File: src/rtl/fft_class_pkg.sv
// Shared types and helpers for the FFT note classifier: FSM states, class
// encoding and the band-edge counting function.
package fft_class_pkg;

  localparam int unsigned DEF_MAG_W     = 24;
  localparam int unsigned DEF_IDX_W     = 12;
  localparam int unsigned DEF_NUM_BANDS = 4;

  // Class type for the default band count; NONE sits one past the last band.
  localparam int unsigned DEF_CLS_W = $clog2(DEF_NUM_BANDS + 1);
  typedef logic [DEF_CLS_W-1:0] cls_t;
  localparam cls_t CLS_NONE = cls_t'(DEF_NUM_BANDS);

  typedef enum logic [1:0] {
    ST_TRACK   = 2'd0,
    ST_REPORT  = 2'd1,
    ST_LOCKOUT = 2'd2
  } state_t;

  // Widest configuration edge_count() can serve; callers zero-extend into it.
  localparam int unsigned MAX_BANDS  = 16;
  localparam int unsigned MAX_IDX_W  = 16;
  localparam int unsigned MAX_CLS_W  = $clog2(MAX_BANDS + 1);
  localparam int unsigned EDGE_BUS_W = (MAX_BANDS - 1) * MAX_IDX_W;

  // Band = number of active edges at or below idx; edge order is not checked.
  function automatic logic [MAX_CLS_W-1:0] edge_count(
    input logic [MAX_IDX_W-1:0]  idx,
    input logic [EDGE_BUS_W-1:0] edges,
    input int unsigned           num_edges
  );
    logic [MAX_CLS_W-1:0] cnt;
    cnt = '0;
    for (int unsigned k = 0; k < MAX_BANDS - 1; k++) begin
      if ((k < num_edges) && (idx >= edges[k*MAX_IDX_W +: MAX_IDX_W])) begin
        cnt = cnt + MAX_CLS_W'(1);
      end
    end
    return cnt;
  endfunction

endpackage

File: src/rtl/fft_peak_search.sv
// Per-frame peak search over an FFT magnitude stream with a bin-range gate;
// emits a one-cycle frame_done with the frame's best bin and magnitude.
module fft_peak_search #(
  parameter int unsigned MAG_W  = 24,
  parameter int unsigned IDX_W  = 12,
  parameter int unsigned BIN_LO = 1,
  parameter int unsigned BIN_HI = 1023
) (
  input  logic             clk,
  input  logic             rst_n,
  input  logic [MAG_W-1:0] mag_tdata,
  input  logic [IDX_W-1:0] mag_tuser,
  input  logic             mag_tvalid,
  input  logic             mag_tlast,
  output logic             frame_done,
  output logic [IDX_W-1:0] best_idx,
  output logic [MAG_W-1:0] best_mag
);

  logic [MAG_W-1:0] r_acc_mag;
  logic [IDX_W-1:0] r_acc_idx;
  logic             w_in_range;
  logic             w_take;
  logic             w_frame_end;
  logic [MAG_W-1:0] w_cand_mag;
  logic [IDX_W-1:0] w_cand_idx;

  // Strict compare keeps the first (lowest-bin) beat on equal magnitudes.
  assign w_in_range  = (mag_tuser >= IDX_W'(BIN_LO)) && (mag_tuser <= IDX_W'(BIN_HI));
  assign w_take      = mag_tvalid && w_in_range && (mag_tdata > r_acc_mag);
  assign w_frame_end = mag_tvalid && mag_tlast;
  assign w_cand_mag  = w_take ? mag_tdata : r_acc_mag;
  assign w_cand_idx  = w_take ? mag_tuser : r_acc_idx;

  // The closing beat is folded in, then the accumulators restart for the next frame.
  always_ff @(posedge clk or negedge rst_n) begin
    if (!rst_n) begin
      r_acc_mag  <= '0;
      r_acc_idx  <= '0;
      best_mag   <= '0;
      best_idx   <= '0;
      frame_done <= 1'b0;
    end else begin
      frame_done <= w_frame_end;
      if (w_frame_end) begin
        best_mag  <= w_cand_mag;
        best_idx  <= w_cand_idx;
        r_acc_mag <= '0;
        r_acc_idx <= '0;
      end else begin
        r_acc_mag <= w_cand_mag;
        r_acc_idx <= w_cand_idx;
      end
    end
  end

endmodule

File: src/rtl/fft_note_classifier.sv
// Classifies each FFT frame's peak bin into NUM_BANDS programmable bands, debounces
// across frames and reports a one-hot note followed by a frame-counted lockout.
// Optional peak debug outputs are enabled with FFT_CLASS_PEAK_OUT_EN.
module fft_note_classifier
  import fft_class_pkg::*;
#(
  parameter int unsigned MAG_W          = 24,
  parameter int unsigned IDX_W          = 12,
  parameter int unsigned NUM_BANDS      = 4,
  parameter int unsigned BIN_LO         = 1,
  parameter int unsigned BIN_HI         = 1023,
  parameter int unsigned HOLD_FRAMES    = 45,
  parameter int unsigned LOCKOUT_FRAMES = 60
) (
  input  logic                           clk_104mhz,
  input  logic                           rst_n,
  input  logic [MAG_W-1:0]               mag_tdata,
  input  logic [IDX_W-1:0]               mag_tuser,
  input  logic                           mag_tvalid,
  input  logic                           mag_tlast,
  input  logic [MAG_W-1:0]               mag_floor,
  input  logic [(NUM_BANDS-1)*IDX_W-1:0] band_edge,
  output logic [NUM_BANDS-1:0]           note_pulse,
  output logic [NUM_BANDS-1:0]           note_level,
  output logic                           busy
`ifdef FFT_CLASS_PEAK_OUT_EN
  ,
  output logic [IDX_W-1:0]               dbg_peak_idx,
  output logic [MAG_W-1:0]               dbg_peak_mag,
  output logic                           dbg_peak_valid
`endif
);

  localparam int unsigned CLS_W  = $clog2(NUM_BANDS + 1);
  localparam int unsigned HOLD_W = $clog2(HOLD_FRAMES + 1);
  localparam int unsigned LOCK_W = $clog2(LOCKOUT_FRAMES + 1);
  localparam logic [CLS_W-1:0] L_CLS_NONE = CLS_W'(NUM_BANDS);

  logic                  w_frame_done;
  logic [IDX_W-1:0]      w_best_idx;
  logic [MAG_W-1:0]      w_best_mag;
  logic [EDGE_BUS_W-1:0] w_edges_max;
  logic [MAX_CLS_W-1:0]  w_band_raw;
  logic [CLS_W-1:0]      w_cls;
  logic [NUM_BANDS-1:0]  w_onehot;

  state_t                r_state,      w_state_nxt;
  logic [HOLD_W-1:0]     r_hold_cnt,   w_hold_nxt;
  logic [LOCK_W-1:0]     r_lock_cnt,   w_lock_nxt;
  logic [CLS_W-1:0]      r_last_cls,   w_last_cls_nxt;
  logic [NUM_BANDS-1:0]  r_note_pulse, w_pulse_nxt;
  logic [NUM_BANDS-1:0]  r_note_level, w_level_nxt;
  logic                  r_busy,       w_busy_nxt;

  fft_peak_search #(
    .MAG_W  (MAG_W),
    .IDX_W  (IDX_W),
    .BIN_LO (BIN_LO),
    .BIN_HI (BIN_HI)
  ) u_peak (
    .clk        (clk_104mhz),
    .rst_n      (rst_n),
    .mag_tdata  (mag_tdata),
    .mag_tuser  (mag_tuser),
    .mag_tvalid (mag_tvalid),
    .mag_tlast  (mag_tlast),
    .frame_done (w_frame_done),
    .best_idx   (w_best_idx),
    .best_mag   (w_best_mag)
  );

  // Widen the packed edges into the package's fixed-size edge bus.
  always_comb begin
    w_edges_max = '0;
    for (int unsigned k = 0; k < NUM_BANDS - 1; k++) begin
      w_edges_max[k*MAX_IDX_W +: MAX_IDX_W] = MAX_IDX_W'(band_edge[k*IDX_W +: IDX_W]);
    end
  end

  assign w_band_raw = edge_count(MAX_IDX_W'(w_best_idx), w_edges_max, NUM_BANDS - 1);
  assign w_cls      = (w_best_mag < mag_floor) ? L_CLS_NONE : CLS_W'(w_band_raw);
  assign w_onehot   = NUM_BANDS'(1) << w_cls;

  always_ff @(posedge clk_104mhz or negedge rst_n) begin
    if (!rst_n) begin
      r_state      <= ST_TRACK;
      r_hold_cnt   <= '0;
      r_lock_cnt   <= '0;
      r_last_cls   <= L_CLS_NONE;
      r_note_pulse <= '0;
      r_note_level <= '0;
      r_busy       <= 1'b0;
    end else begin
      r_state      <= w_state_nxt;
      r_hold_cnt   <= w_hold_nxt;
      r_lock_cnt   <= w_lock_nxt;
      r_last_cls   <= w_last_cls_nxt;
      r_note_pulse <= w_pulse_nxt;
      r_note_level <= w_level_nxt;
      r_busy       <= w_busy_nxt;
    end
  end

  // Outputs are loaded on the transition so the pulse lines up with the REPORT cycle.
  always_comb begin
    w_state_nxt    = r_state;
    w_hold_nxt     = r_hold_cnt;
    w_lock_nxt     = r_lock_cnt;
    w_last_cls_nxt = r_last_cls;
    w_pulse_nxt    = '0;
    w_level_nxt    = r_note_level;
    unique case (r_state)
      ST_TRACK: begin
        if (w_frame_done) begin
          if (w_cls == L_CLS_NONE) begin
            w_hold_nxt = '0;
          end else if (w_cls == r_last_cls) begin
            w_hold_nxt = r_hold_cnt + HOLD_W'(1);
          end else begin
            w_hold_nxt = HOLD_W'(1);
          end
          w_last_cls_nxt = w_cls;
          if (w_hold_nxt == HOLD_W'(HOLD_FRAMES)) begin
            w_state_nxt = ST_REPORT;
            w_pulse_nxt = w_onehot;
            w_level_nxt = w_onehot;
          end
        end
      end
      ST_REPORT: begin
        w_lock_nxt  = '0;
        w_state_nxt = ST_LOCKOUT;
      end
      ST_LOCKOUT: begin
        // The frame that completes the lockout is consumed here, never classified.
        if (w_frame_done) begin
          w_lock_nxt = r_lock_cnt + LOCK_W'(1);
          if (w_lock_nxt == LOCK_W'(LOCKOUT_FRAMES)) begin
            w_level_nxt    = '0;
            w_hold_nxt     = '0;
            w_last_cls_nxt = L_CLS_NONE;
            w_state_nxt    = ST_TRACK;
          end
        end
      end
      default: begin
        w_state_nxt = ST_TRACK;
      end
    endcase
    w_busy_nxt = (w_state_nxt != ST_TRACK);
  end

  assign note_pulse = r_note_pulse;
  assign note_level = r_note_level;
  assign busy       = r_busy;

`ifdef FFT_CLASS_PEAK_OUT_EN
  assign dbg_peak_idx   = w_best_idx;
  assign dbg_peak_mag   = w_best_mag;
  assign dbg_peak_valid = w_frame_done;
`endif

endmodule

File: config.mk
export PLATFORM = asap7
export DESIGN_NAME = fft_note_classifier
export DESIGN_NICKNAME = d
export VERILOG_FILES = /design/src/rtl/fft_class_pkg.sv /design/src/rtl/fft_peak_search.sv /design/src/rtl/fft_note_classifier.sv
export SDC_FILE = /design/constraint.sdc
export NUM_CORES = 1
export LEC_CHECK = 0
export BUFFER_PORTS_ARGS = -buffer_cell BUFx2_ASAP7_75t_R
export CELL_PAD_IN_SITES_DETAIL_PLACEMENT = 1
export CELL_PAD_IN_SITES_GLOBAL_PLACEMENT = 2
export CORE_MARGIN = 2
export CORE_UTILIZATION = 42
export CORNER = WC
export DETAILED_ROUTE_END_ITERATION = 8
export PLACE_DENSITY = 0.95
export REMOVE_ABC_BUFFERS = 1
export SKIP_CTS_REPAIR_TIMING = 1
export SLEW_MARGIN = 20
export SYNTH_ARGS = -nofsm -noshare
export SYNTH_HDL_FRONTEND = slang
export SYNTH_SLANG_ARGS = --single-unit
File: constraint.sdc
# times in ps, capacitances in fF
create_clock -name clk_104mhz -period 1600 [get_ports clk_104mhz]
set_input_delay 480 -clock clk_104mhz [delete_from_list [all_inputs] [get_ports clk_104mhz]]
set_output_delay 480 -clock clk_104mhz [all_outputs]
set_load 1 [all_outputs]
Word level (Yosys, flattened, before mapping)
Cells that the tools add are included.

Bits in registers: 99. Input bits: 100. Output and inout port bits: 9.

Order comparisons: 7. Add/sub/neg operators: 4. Equality and inequality tests: 10. Reduce and logical (&&, ||, !) cells: 11. Muxes and demuxes: 35. Shifts and indexed selects: 1.

Operators by type and width (number): 24-bit two-way mux (2); 6-bit two-way mux (8); 12-bit >= comparator (3); 4-bit two-way mux (7); 24-bit > comparator (1); 24-bit < comparator (1); 12-bit two-way mux (2); 6-bit one-hot mux with 2 select lines (2); 3-bit two-way mux (6); 6-bit by 1-bit adder with 6-bit output, second input constant (2); 6-bit == test, second input constant (2); 12-bit by 1-bit >= comparator with 1-bit output, second input constant (1); 12-bit by 10-bit <= comparator with 1-bit output, second input constant (1); 2-bit two-way mux (4); 4-bit one-hot mux with 2 select lines (1); 2-bit one-hot mux with 3 select lines (1); 3-bit one-hot mux with 2 select lines (1); 2-bit nonzero test (3); 5-bit AND reduction (1); 1-bit logical AND (4); 2-bit by 1-bit != test with 1-bit output, second input constant (2); 2-bit != test, second input constant (2); 4-bit AND reduction (1); 1-bit by 3-bit << shifter with 4-bit output, first input constant (1); 9 further kinds (9).

Logic depth before layout (Yosys ltp)
Gate-level depths: netlist of the first run.

Depth after elaboration: 17. Gate-level depth with buffers: 11.

By module
Synthesis of the first run repeated with hierarchy kept, for this count alone.

Cells, all modules: 774. Area total of the unflattened synthesis: 105.151 sq um.

Modules (own cells, without submodules): fft_peak_search (area an instance 64.167 sq um, sequential area each 27.673 sq um, cells an instance 431, instances 1); fft_note_classifier (area an instance 40.984 sq um, sequential area each 9.856 sq um, cells an instance 343, instances 1).

Least setup slack after synthesis of the first run
OpenSTA, ideal clock, no wires.

Path kind: in2reg. Start: input port mag_floor[23]. End: register r_note_pulse[1] (netlist: note_pulse[1]). Setup slack: 572.7 ps. Buffers on the path: 2. Setup time: 36.0 ps. Data required time: 1564.0 ps. Cell stages on the path: 11. Arrival time: 991.3 ps. Path through: XOR2x1 -> AND5x1 -> AND4x2 -> AND5x2 -> AO221x1 -> BUFx6f -> AND5x1 -> OR5x1 -> BUFx6f -> OA21x2 -> AND4x2.

Longest elaborated chain between the ends: 11. Elaborated cells between the ends (all ways): 13.

Ends and longest elaborated chain: start, declared (RTL line fft_note_classifier.sv:21) `input logic [MAG_W-1:0] mag_floor,`; 24-bit < comparator (*) (RTL line fft_note_classifier.sv:81) `assign w_cls = (w_best_mag < mag_floor) ? L_CLS_NONE : CLS_W'(w_band_raw);`; 3-bit two-way mux (*) (RTL line fft_note_classifier.sv:81); 3-bit == test (RTL line fft_note_classifier.sv:117) `end else if (w_cls == r_last_cls) begin`; 6-bit two-way mux (RTL line fft_note_classifier.sv:117); 6-bit two-way mux (RTL line fft_note_classifier.sv:115) `if (w_cls == L_CLS_NONE) begin`; 6-bit two-way mux (RTL line fft_note_classifier.sv:114) `if (w_frame_done) begin`; 6-bit two-way mux (RTL line fft_note_classifier.sv:112) `unique case (r_state)`; 6-bit == test (RTL line fft_note_classifier.sv:123) `if (w_hold_nxt == HOLD_W'(HOLD_FRAMES)) begin`; 4-bit two-way mux (*) (RTL line fft_note_classifier.sv:123); 4-bit two-way mux (*) (RTL line fft_note_classifier.sv:114); 4-bit two-way mux (*) (RTL line fft_note_classifier.sv:112); net w_pulse_nxt[1] (RTL line fft_note_classifier.sv:51) `logic [NUM_BANDS-1:0] r_note_pulse, w_pulse_nxt;`; end signal, assigned (RTL line fft_note_classifier.sv:98) `r_note_pulse <= w_pulse_nxt;`; end, declared (RTL line fft_note_classifier.sv:51).

The timed path passes the listed nets; every way through them passes the cells marked *. The select of a mux whose other input is x is not followed. A chain may end at the register's enable or synchronous reset.

Worst setup path after layout of the first run
Start: input port mag_floor[20]. End: register r_note_level[3] (netlist: note_level[3]).

Longest elaborated chain between the ends: 10. Elaborated cells between the ends (all ways): 15.

Ends and longest elaborated chain: 24-bit < comparator (*) (RTL line fft_note_classifier.sv:81); 3-bit two-way mux (*) (RTL line fft_note_classifier.sv:81); 3-bit == test (RTL line fft_note_classifier.sv:117); 6-bit two-way mux (RTL line fft_note_classifier.sv:117); 6-bit two-way mux (RTL line fft_note_classifier.sv:115); 6-bit two-way mux (RTL line fft_note_classifier.sv:114); 6-bit two-way mux (RTL line fft_note_classifier.sv:112); 6-bit == test (RTL line fft_note_classifier.sv:123); 2-bit != test (no source line); 5-bit AND reduction (no source line); end signal, assigned (RTL line fft_note_classifier.sv:99) `r_note_level <= w_level_nxt;`; end, declared (RTL line fft_note_classifier.sv:52) `logic [NUM_BANDS-1:0] r_note_level, w_level_nxt;`.

Mark *: on every way between the ends. The rest lies on a longest branch, timed or not. The select of a mux whose other input is x is not followed.

==> parameters.txt, run 1 <==
Parameter                              Value

Global routing
  Largest net degree at the start of global routing    between 50 and 60
  Vias in the first global route    between 6k and 7k
  Overflow after GRT    0
  Global-route usage over all layers    ~7.0%
  Wire length of the first global-routing pass    approximately 3400 um

Synth
  Top post-synthesis cells by area    DFFASRHQNx1 (38%), AND2x2 (6.1%), NAND2x1 (5.2%)
  Ranking of synthesized cells by instance count    DFFASRHQNx1 (99), AND2x2 (68), NAND2x1 (58)
  Library cell occupying the most area in the post-synthesis netlist    DFFASRHQNx1
  Cell count after synthesis    a little under 700
  Share of the synthesized area in the top cell type    38.4%
  Async S/R FF share, synth    100%
  Number of warnings reported in the yosys synthesis log    1
  Most used standard cell by instance count after synthesis    DFFASRHQNx1
  Dominant synthesized flop cell    DFFASRHQNx1
  Average footprint of a synthesized cell    roughly 0.14 sq um
  Count of unique library cells instantiated by Yosys    43
  Synthesized flop and latch total    between 90 and 100
  Post-Syn Area    97.6 sq um
  Sequential share of the synthesized area    between 30% and 40%

Worst setup path
  Worst Path Max Fanout    12
  Worst path bufs/invs    1
  Cell with the largest stage delay on the worst path    OR5x1
  Largest delay share family, worst path    simple AND/OR/NAND/NOR gates
  Cells along the critical path    BUFx2 > XOR2x1 > AND5x1 > AND4x2 > AND5x2 > AOI221x1 > AND2x2 > OR5x1 > AO21x2 > OAI22x1
  Kind of launch point of the worst setup path    input pin
  Worst EP required    about 1700 ps
  Signal arrival time at the worst endpoint    approximately 1100 ps
  Longest individual stage delay on the worst path    123 ps
  Critical Path Sink Type    flop
  Setup CP Type    in -> reg

Floorplan
  Number of primary I/O pins    approximately 110
  Width of the die    19.2 um
  Core area    about 230 sq um
  Initial cell density of the core    between 40 and 50%
  Chip Height    19.2 um
  Die ar.    between 300 and 400 sq um
  Placement row count    between 50 and 60

Pwr
  Leakage power figure    roughly 1100 nW
  NetSw    about 0.06 mW
  Clock share of power    20.2%
  Sequential power share    39.2%
  Cell-internal power    ~0.099 mW
  Worst IR drop on VDD    ~0.45 mV
  Power density cells    1410 nW/um^2
  Net switching share of the total power    37.3%
  Comb power frac    roughly 41%

Route
  Residual antenna-violating net count after detailed routing    0
  Detailed-routing iteration count for the pre-antenna-repair pass    4
  Final wirelength    roughly 2100 um
  Overall via count from detail_route    just under 7k
  Via density    6.91
  Wire length per cell    between 2 and 2.5 um
  Number of remaining DRC errors    0
  Drt first-iter violations    180

STA
  Total Negative Setup Slacks    0 ps
  Max frequency    approximately 0.94 GHz
  Final worst path period need    approximately 1100 ps
  RSZ-0062 raised after global routing    false
  Final Setup Violations    0
  Final count of pins violating max slew    0
  Hold_ws    82.0 ps
  Final Skew    roughly 10 ps
  Number of failing hold endpoints at the final stage    0
  Slew at the pin closest to its max-slew limit    around 220 ps
  Final critical-path share of the clock period    approximately 67%
  Worst slew slack as a fraction of its limit    a little under a third

Clock tree
  CTS H-tree lvls    3
  CTS tree    done
  Clock input transition at the sequential cells of the worst setup and hold paths    ~46 ps
  Clock latency on the worst-skew pair    ~100 ps
  CTS Buffer Depth    2
  Number of buffers inserted during clock tree synthesis    9
  Clk root buf    BUFx4
  Clock Sink Count    around 100

Final layout
  Register Area    37.5 sq um
  Count of antenna diodes in the layout    0
  Multi-input logic area    between 50 and 60 sq um
  Proportion of layout cells with a drive suffix above 1    41.5%
  Area Overhead vs Synth    15.6%
  Total number of nets in the final design    between 900 and 1k
  Final instance area    around 110 sq um
  # fillers    1509

Placed design
  Number of buffers inserted by port buffering    approximately 110
  Gp weighted congestion    between 0.5 and 0.6
  DP Wirelength    1630 um
  Post-DP Area    roughly 110 sq um

Job
  Max-capacitance violation count    0

Outcome
  Result of the run    completed

Worst hold path
  Type of the most critical hold path    reg -> reg
-- layout by cell type, fill, tap and decap left out, drive strengths merged, types with 7 or more instances in the layout --
master	Yosys	routed
BUF	37	124
DFFASRHQN	99	99
TIEHI	1	99
AND2	68	68
NAND2	58	58
AO21	51	51
OA21	49	49
INV	36	42
NOR2	41	41
XOR2	23	23
XNOR2	21	21
OR2	18	18
MAJ	18	18
AND3	17	17
AND4	17	17
OA22	13	13
OR4	12	12
OA211	11	11
OAI21	11	11
OR3	11	11
AND5	11	11
AO22	8	8
AOI211	7	7
OAI22	7	7
-- cell families (layout without fill, tap and decap cells) --
kind of cell | Yosys count | in the layout | share of synthesized area, %
adders and majority gates | 18 | 18 | 2.42
DFF | 99 | 99 | 38.4
xor gates and xnor gates | 44 | 44 | 7.32
buffers and inverters | 73 | 167 | 4.72
other | 1 | 99 | 0.0448
AOI/OAI and AO/OA | 185 | 185 | 22.2
and+or+nand+nor | 261 | 261 | 24.9
-- final timing paths --
kind	from	to	slack (ps)	cells past startpoint
max	mag_floor[20]	note_level[3]	531	10
min	note_level[1]	note_level[1]	82	1
max reg2reg	u_peak.best_mag[20]	note_level[3]	806	9
min reg2reg	note_level[1]	note_level[1]	82	1
max in group asynchronous	rst_n	u_peak.best_mag[5]	996	4
min in group asynchronous	rst_n	r_lock_cnt[4]	401	1
-- cell type report --
cell class | count | area share [%]
clock buffer | 9 | 0.814
clock inverter | 7 | 0.840
inverter | 36 | 1.42
multi-input combinational | 508 | 49.1
sequential | 99 | 33.3
tap | 110 | 2.84
tie | 99 | 3.84
timing repair buffer | 115 | 7.83
-- state kept, by name, summed over array words and instances, names as in the netlist --
signal and cells:
busy 1, note_level 4, note_pulse 4, r_hold_cnt 6
r_last_cls 3, r_lock_cnt 6, r_state 2, u_peak.best_idx 12
u_peak.best_mag 24, u_peak.frame_done 1, u_peak.r_acc_idx 12, u_peak.r_acc_mag 24
-- power by group through the flow --
stage | clock (mW) | combinational (mW) | sequential [mW]
floorplan | 0 | 0.0544 | 0.0622
global placement | 0 | 0.0637 | 0.0637
detailed placement | 0 | 0.0644 | 0.0638
CTS | 0.0330 | 0.0646 | 0.0625
global route | 0.0349 | 0.0684 | 0.0634
finish | 0.0321 | 0.0648 | 0.0625
-- layer usage --
layer	wire length [um]	global-route usage, %	up-vias	part of all wire, %
M7	0	0	-	0
M1	-	-	2659	-
M3	971	13.4	273	47
M4	189	2.76	83	9.1
M5	126	2.86	0	6.0
M2	796	15.2	3781	38
M6	0	0	0	0
-- through the flow --
step | cells | power [mW] | util (%) | worst slack, ps
floorplan | 742 | 0.117 | - | 336
global placement | 965 | 0.127 | 49.0 | 444
detailed placement | 965 | 0.128 | 49.0 | 428
CTS | 981 | 0.160 | 49.8 | 536
global route | 983 | 0.167 | 50.1 | 516
finish | 983 | 0.159 | 50.1 | 531
Note: power is estimated with default switching activity, not from simulation.
==> run 2, diff against run 1 <==
--- a/config.mk
+++ b/config.mk
@@ -5,14 +5,15 @@
 export SDC_FILE = /design/constraint.sdc
 export NUM_CORES = 1
 export LEC_CHECK = 0
+export ABC_AREA = 1
 export BUFFER_PORTS_ARGS = -buffer_cell BUFx2_ASAP7_75t_R
 export CELL_PAD_IN_SITES_DETAIL_PLACEMENT = 1
 export CELL_PAD_IN_SITES_GLOBAL_PLACEMENT = 2
 export CORE_MARGIN = 2
-export CORE_UTILIZATION = 42
+export CORE_UTILIZATION = 39
 export CORNER = WC
 export DETAILED_ROUTE_END_ITERATION = 8
-export PLACE_DENSITY = 0.95
+export PLACE_DENSITY = 0.91
 export REMOVE_ABC_BUFFERS = 1
 export SKIP_CTS_REPAIR_TIMING = 1
 export SLEW_MARGIN = 20
==> constraint.sdc (replaced) <==
# times in ps, capacitances in fF
create_clock -name clk_104mhz -period 1010 [get_ports clk_104mhz]
set_input_delay 303 -clock clk_104mhz [delete_from_list [all_inputs] [get_ports clk_104mhz]]
set_output_delay 303 -clock clk_104mhz [all_outputs]
set_load 1 [all_outputs]
==> run 2 against run 1 <==
Clock skew up 0.95 ps; register-to-register slack got worse by 500 ps; critical path depth increased by 4; count of clock-buffer cells in the layout rose by 1; cell area increased by 15%; synthesized cell count increased by 28%; critical path type unchanged; largest cell class unchanged; highest routed layer unchanged.
==> parameters.txt, run 2 <==
Parameter                              Value

Outcome
  Result of the run    completed

Final layout
  Leading registers by flop count    u_peak.best_mag: 24 flops, u_peak.r_acc_mag: 24 flops
  Final non-filler cell total    approximately 1.2k
  Most frequent cells in the layout    NOR2x1 (139), AOI21x1 (121), BUFx2 (114)
  Most common library cell in the layout ignoring fill and taps    NOR2x1
  Area Overhead vs Synth    13.5%
  Total number of nets in the final design    roughly 1.2k
  Proportion of layout cells with a drive suffix above 1    28.1%
  Finished Core Util    between 40% and 50%
  Count of antenna diodes in the layout    0

Clock tree
  Clock Sink Count    99
  Number of buffers inserted during clock tree synthesis    9
  CTS Buffer Depth    2
  Clock input transition at the sequential cells of the worst setup and hold paths    51 ps
  Clock latency on the worst-skew pair    between 100 and 150 ps
  Clk root buf    BUFx4
  CTS tree    done
  CTS H-tree lvls    3

Worst setup path
  Cells along the critical path    BUFx2 > NAND2x1 > OAI21x1 > OR3x1 > INVx1 > AND3x1 > AND2x2 > AND3x1 > NAND2x1 > NAND2x2 > AND2x4 > INVx1 > OAI21x1 > NOR2x1
  Critical Path Sink Type    flop
  Worst Path Max Fanout    32
  Setup CP Type    in -> reg
  Cell with the largest stage delay on the worst path    AND2x4
  Signal arrival time at the worst endpoint    between 800 and 900 ps
  Worst path bufs/invs    3
  Longest individual stage delay on the worst path    between 100 and 150 ps
  Kind of launch point of the worst setup path    input pin
  Worst EP required    1102 ps
  Largest delay share family, worst path    simple AND/OR/NAND/NOR gates

Synth
  Async S/R FF share, synth    between 90% and 100%
  Synthesized flop and latch total    99
  Share of the synthesized area in the top cell type    between 30 and 40%
  Sequential share of the synthesized area    about a third
  Ranking of synthesized cells by instance count    NOR2x1 (139), AOI21x1 (121), DFFASRHQNx1 (99)
  Post-Syn Area    114 sq um
  Dominant synthesized flop cell    DFFASRHQNx1
  Cell count after synthesis    871
  Top post-synthesis cells by area    DFFASRHQNx1 (33%), AOI21x1 (12%), NOR2x1 (11%)
  Average footprint of a synthesized cell    between 0.1 and 0.15 sq um
  Number of warnings reported in the yosys synthesis log    1
  Count of unique library cells instantiated by Yosys    42
  Library cell occupying the most area in the post-synthesis netlist    DFFASRHQNx1
  Most used standard cell by instance count after synthesis    NOR2x1

Worst hold path
  Type of the most critical hold path    reg -> reg

STA
  RSZ-0062 raised after global routing    false
  Final Setup Violations    0
  Max frequency    between 1 and 1.5 GHz
  Final count of pins violating max slew    0
  Final worst path period need    about 800 ps
  Number of failing hold endpoints at the final stage    0
  Total Negative Setup Slacks    0 ps
  Worst slew slack as a fraction of its limit    32.1%
  Final Skew    approximately 11 ps
  Final critical-path share of the clock period    about four fifths
  Final WS setup    ~200 ps
  Slew at the pin closest to its max-slew limit    217 ps

Route
  Number of remaining DRC errors    0
  Drt first-iter violations    111
  Residual antenna-violating net count after detailed routing    0
  Overall via count from detail_route    between 7k and 8k
  Via density    about 6.5
  Wire length per cell    just under 2 um
  Final wirelength    roughly 2400 um
  Detailed-routing iteration count for the pre-antenna-repair pass    3

Pwr
  Power density cells    ~2100 nW/um^2
  Leakage power figure    around 1200 nW
  Worst IR drop on VDD    approximately 0.75 mV
  Total power    between 0.2 and 0.3 mW

Global routing
  Global-route usage over all layers    approximately 6.5%
  Wire length of the first global-routing pass    between 3000 and 4000 um
  Largest net degree at the start of global routing    49
  Overflow after GRT    0
  Vias in the first global route    approximately 7.4k

Floorplan
  Die ar.    between 400 and 500 sq um
  Initial cell density of the core    ~40%
  Core area    about 280 sq um
  Width of the die    ~21 um
  Chip Height    roughly 21 um
  Number of primary I/O pins    around 110
  Placement row count    62

Job
  Max-capacitance violation count    0

Placed design
  # placed instances    about 1.2k
  Place WS    between 90 and 100 ps
  Number of buffers inserted by port buffering    approximately 110
  DP Wirelength    between 1500 and 2000 um
  Gp weighted congestion    0.535
==> run 2: cell types whose count changed after synthesis, sizes merged, moves of 13 or more <==
cell / previous run / this run
INV: 36 / 97
NAND2: 58 / 81
OA21: 49 / 17
MAJ: 18 / 4
AO21: 51 / 24
AOI21: 5 / 121
AND4: 17 / 4
NOR2: 41 / 146
OAI21: 11 / 46
==> run 2: final timing paths <==
kind	cells after the start	startpoint	to	slack (ps)
setup / recovery	14	mag_tdata[23]	u_peak.r_acc_mag[22]	206
hold / removal	1	note_level[2]	note_level[2]	83
setup reg to reg	14	u_peak.best_idx[11]	note_level[0]	306
hold reg to reg	1	note_level[2]	note_level[2]	83
max in group asynchronous	2	rst_n	u_peak.r_acc_mag[8]	578
min in group asynchronous	1	rst_n	u_peak.r_acc_idx[10]	217
==> run 2: cell families after synthesis <==
group                      count (synthesis)  share of synthesized area [%]
AOI/OAI and AO/OA                        236                           23.9
xor gates and xnor gates                  55                           7.82
adders and majority gates                  4                          0.460
buffers and inverters                    130                           6.75
DFF                                       99                           32.9
other                                      1                         0.0384
and+or+nand+nor                          346                           28.1
==> run 2: final cells by class <==
type                       count  area (sq um)
multi-input combinational    641          68.8
inverter                      97          4.36
tie                           99          4.33
tap                          124          3.62
clock buffer                  10          1.12
fill                        1937           155
clock inverter                 6          1.09
timing repair buffer         117          8.62
sequential                    99          37.5
==> run 2: metrics by stage <==
stage / instance area [sq um] / hold slack, ps
3_5_place_dp: 127 / 84.6
5_1_grt: 129 / 86.4
3_3_place_gp: 127 / 85.1
6_report: 129 / 83.1
4_1_cts: 129 / 83.7
2_1_floorplan: 115 / 79.3
==> run 2: power by group <==
group          switching [mW]  total (mW)  internal (mW)
registers              0.0145      0.0919         0.0773
clock network          0.0350      0.0545         0.0195
logic                  0.0667       0.121         0.0531
total                   0.116       0.267          0.150
==> run 2: metal layers <==
| layer | track usage [%] | routed length, um |
|---|---|---|
| M2 | 14.2 | 926 |
| M3 | 13.2 | 1170 |
| M4 | 2.21 | 182 |
| M5 | 1.95 | 92 |
| M6 | 0 | 0 |
| M7 | 0 | 0 |
==> run 2: worst reg2reg max path, stage delays in order (launching register included) <==
cell and delay, ps:
DFFASRHQNx1 185, XNOR2x1 74, NOR2x1 31, NAND2x1 35, NOR2x1 27, NAND2x1 21
NAND2x1 33, XOR2x2 52, AOI21x1 39, NAND3x1 33, NAND2x2 27, NOR2x2 24
AOI21x1 37, NOR2x1 34, OAI21x1 25
==> run 3, diff against run 2 <==
--- a/config.mk
+++ b/config.mk
@@ -10,10 +10,10 @@
 export CELL_PAD_IN_SITES_DETAIL_PLACEMENT = 1
 export CELL_PAD_IN_SITES_GLOBAL_PLACEMENT = 2
 export CORE_MARGIN = 2
-export CORE_UTILIZATION = 39
+export CORE_UTILIZATION = 35
 export CORNER = WC
 export DETAILED_ROUTE_END_ITERATION = 8
-export PLACE_DENSITY = 0.91
+export PLACE_DENSITY = 0.87
 export REMOVE_ABC_BUFFERS = 1
 export SKIP_CTS_REPAIR_TIMING = 1
 export SLEW_MARGIN = 20
==> constraint.sdc (replaced) <==
# times in ps, capacitances in fF
create_clock -name clk_104mhz -period 700 [get_ports clk_104mhz]
set_input_delay 210 -clock clk_104mhz [delete_from_list [all_inputs] [get_ports clk_104mhz]]
set_output_delay 210 -clock clk_104mhz [all_outputs]
set_load 1 [all_outputs]
==> run 3 against run 2 <==
Non-clock buffer count is 59 higher; cell count is 5.6% higher; setup slack worse by 140 ps; power is 52% higher; core utilization is 3.3 points lower; clock skew is 2.9 ps higher; register-to-register slack worse by 240 ps; critical path type is now reg -> reg; highest routed layer unchanged; combinational power is 63% higher; first-iteration DRC count is 2.7% higher; sequential cell count stayed put.
==> parameters.txt, run 3 (synthesis results as in run 2) <==
Parameter                              Value

Worst setup path
  Longest individual stage delay on the worst path    between 90 and 100 ps
  Kind of launch point of the worst setup path    flop
  Worst EP required    775 ps
  Cells along the critical path    BUFx2 > XNOR2x2 > NOR2x1 > NAND2x1 > NOR2x1 > NAND2x1 > NAND2x1 > NOR2x1 > OAI21x1 > NAND3x1 > AOI21x1 > INVx1 > NOR2x2 > BUFx3 > AND2x2 > OA21x2
  Worst path bufs/invs    3
  Cell with the largest stage delay on the worst path    DFFASRHQNx1
  Signal arrival time at the worst endpoint    ~710 ps
  Worst Path Max Fanout    8
  Setup CP Type    reg -> reg
  Critical Path Sink Type    flop
  Largest delay share family, worst path    simple AND/OR/NAND/NOR gates

Final layout
  Proportion of layout cells with a drive suffix above 1    a little under a third
  Area Overhead vs Synth    18.5%
  # fillers    approximately 2.1k
  Most frequent cells in the layout    BUFx2 (152), NOR2x1 (139), AOI21x1 (121)
  Leading registers by flop count    u_peak.best_mag: 24 flops, u_peak.r_acc_mag: 24 flops
  Final non-filler cell total    between 1k and 1.5k
  Most common library cell in the layout ignoring fill and taps    BUFx2
  Count of antenna diodes in the layout    0
  Total number of nets in the final design    between 1k and 1.5k

STA
  Final worst path period need    635 ps
  Final Skew    between 10 and 15 ps
  Final count of pins violating max slew    0
  Worst slew slack as a fraction of its limit    between 30 and 40%
  RSZ-0062 raised after global routing    false
  Final Setup Violations    0
  Max frequency    around 1.6 GHz
  Slew at the pin closest to its max-slew limit    210 ps
  Final critical-path share of the clock period    between 90% and 100%
  Number of failing hold endpoints at the final stage    0
  Final WS setup    ~65 ps

Floorplan
  Initial cell density of the core    a little over a third
  Die ar.    486 sq um
  Chip Height    roughly 22 um
  Width of the die    22.1 um
  Core area    320 sq um
  Number of primary I/O pins    109
  Placement row count    66

Pwr
  Power density cells    roughly 3000 nW/um^2
  Worst IR drop on VDD    0.891 mV
  Leakage power figure    around 1300 nW

Placed design
  # placed instances    around 1.2k
  DP Wirelength    2040 um
  Place WS    -27.8 ps
  Number of buffers inserted by port buffering    108
  Gp weighted congestion    roughly 0.54

Worst hold path
  Type of the most critical hold path    reg -> reg

Route
  Via density    approximately 6.3
  Drt first-iter violations    114
  Wire length per cell    roughly 2 um
  Overall via count from detail_route    7988
  Number of remaining DRC errors    0
  Residual antenna-violating net count after detailed routing    0
  Detailed-routing iteration count for the pre-antenna-repair pass    4
  Final wirelength    between 2000 and 2500 um

Global routing
  Wire length of the first global-routing pass    about 4000 um
  Largest net degree at the start of global routing    57
  Vias in the first global route    roughly 8k
  Overflow after GRT    0
  Global-route usage over all layers    6.25%

Clock tree
  CTS H-tree lvls    3
  Clk root buf    BUFx4
  Clock latency on the worst-skew pair    about 110 ps
  Clock Sink Count    roughly 100
  CTS tree    done
  Clock input transition at the sequential cells of the worst setup and hold paths    ~50 ps
  Number of buffers inserted during clock tree synthesis    9
  CTS Buffer Depth    2

Outcome
  Result of the run    completed

Job
  Max-capacitance violation count    0
run 3: cell count changes in the layout (fill, tap and decap cells not counted), sizes merged:
cell / before / now
CKINVDC: 2 / 3
BUF: 127 / 186
INV: 101 / 100
run 3: final cells by class:
cell class	instances	area (sq um)	share of cell area, %
tie	99	4.33	3.20
tap	132	3.85	2.85
clock inverter	6	1.40	1.04
sequential	99	37.5	27.8
multi-input combinational	641	68.8	50.9
clock buffer	10	1.12	0.831
timing repair buffer	176	13.7	10.2
inverter	97	4.36	3.23
run 3: worst register-to-register path: cells and delay by family (launching register included):
kind,cells,stage delay [ps]
and+or+nand+nor,9,227
buffers and inverters,3,120
DFF,1,97
AOI/OAI and AO/OA,3,93
xor gates and xnor gates,1,72
run 3: layer usage:
metal | up-vias | GRT usage, % | wire length [um]
M1 | 3205 | - | -
M5 | 0 | 1.68 | 103
M3 | 275 | 12.8 | 1210
M2 | 4434 | 13.5 | 948
M4 | 74 | 2.51 | 198
M6 | 0 | 0 | 0
M7 | - | 0 | 0
run 3: power breakdown:
part           switching [mW]  internal (mW)  leakage, nW
logic                   0.107         0.0891         1040
clock network          0.0532         0.0292         32.8
registers              0.0143          0.111          212
run 3: stage by stage:
stage | util [%] | hold slack, ps | power [mW] | instance area [sq um] | setup TNS (ps)
after global placement | 41.4 | 83.3 | 0.325 | 133 | -250
after detailed placement | 41.4 | 83.3 | 0.327 | 133 | -673
after global routing | 42.2 | 86.3 | 0.423 | 135 | 0
after CTS | 42.2 | 82.3 | 0.409 | 135 | 0
after floorplan | - | 79.3 | 0.278 | 115 | -10949
final | 42.2 | 82.0 | 0.405 | 135 | 0
run 3: final timing paths:
check                                   start                  to  slack [ps]  cells after the start
min in group asynchronous               rst_n  u_peak.best_mag[2]         137                      1
setup reg to reg           u_peak.best_idx[6]       r_hold_cnt[2]          65                     16
max in group asynchronous               rst_n       note_level[0]         383                      2
hold reg to reg                 note_level[2]       note_level[2]          82                      1
hold / removal                  note_level[2]       note_level[2]          82                      1
setup / recovery           u_peak.best_idx[6]       r_hold_cnt[2]          65                     16
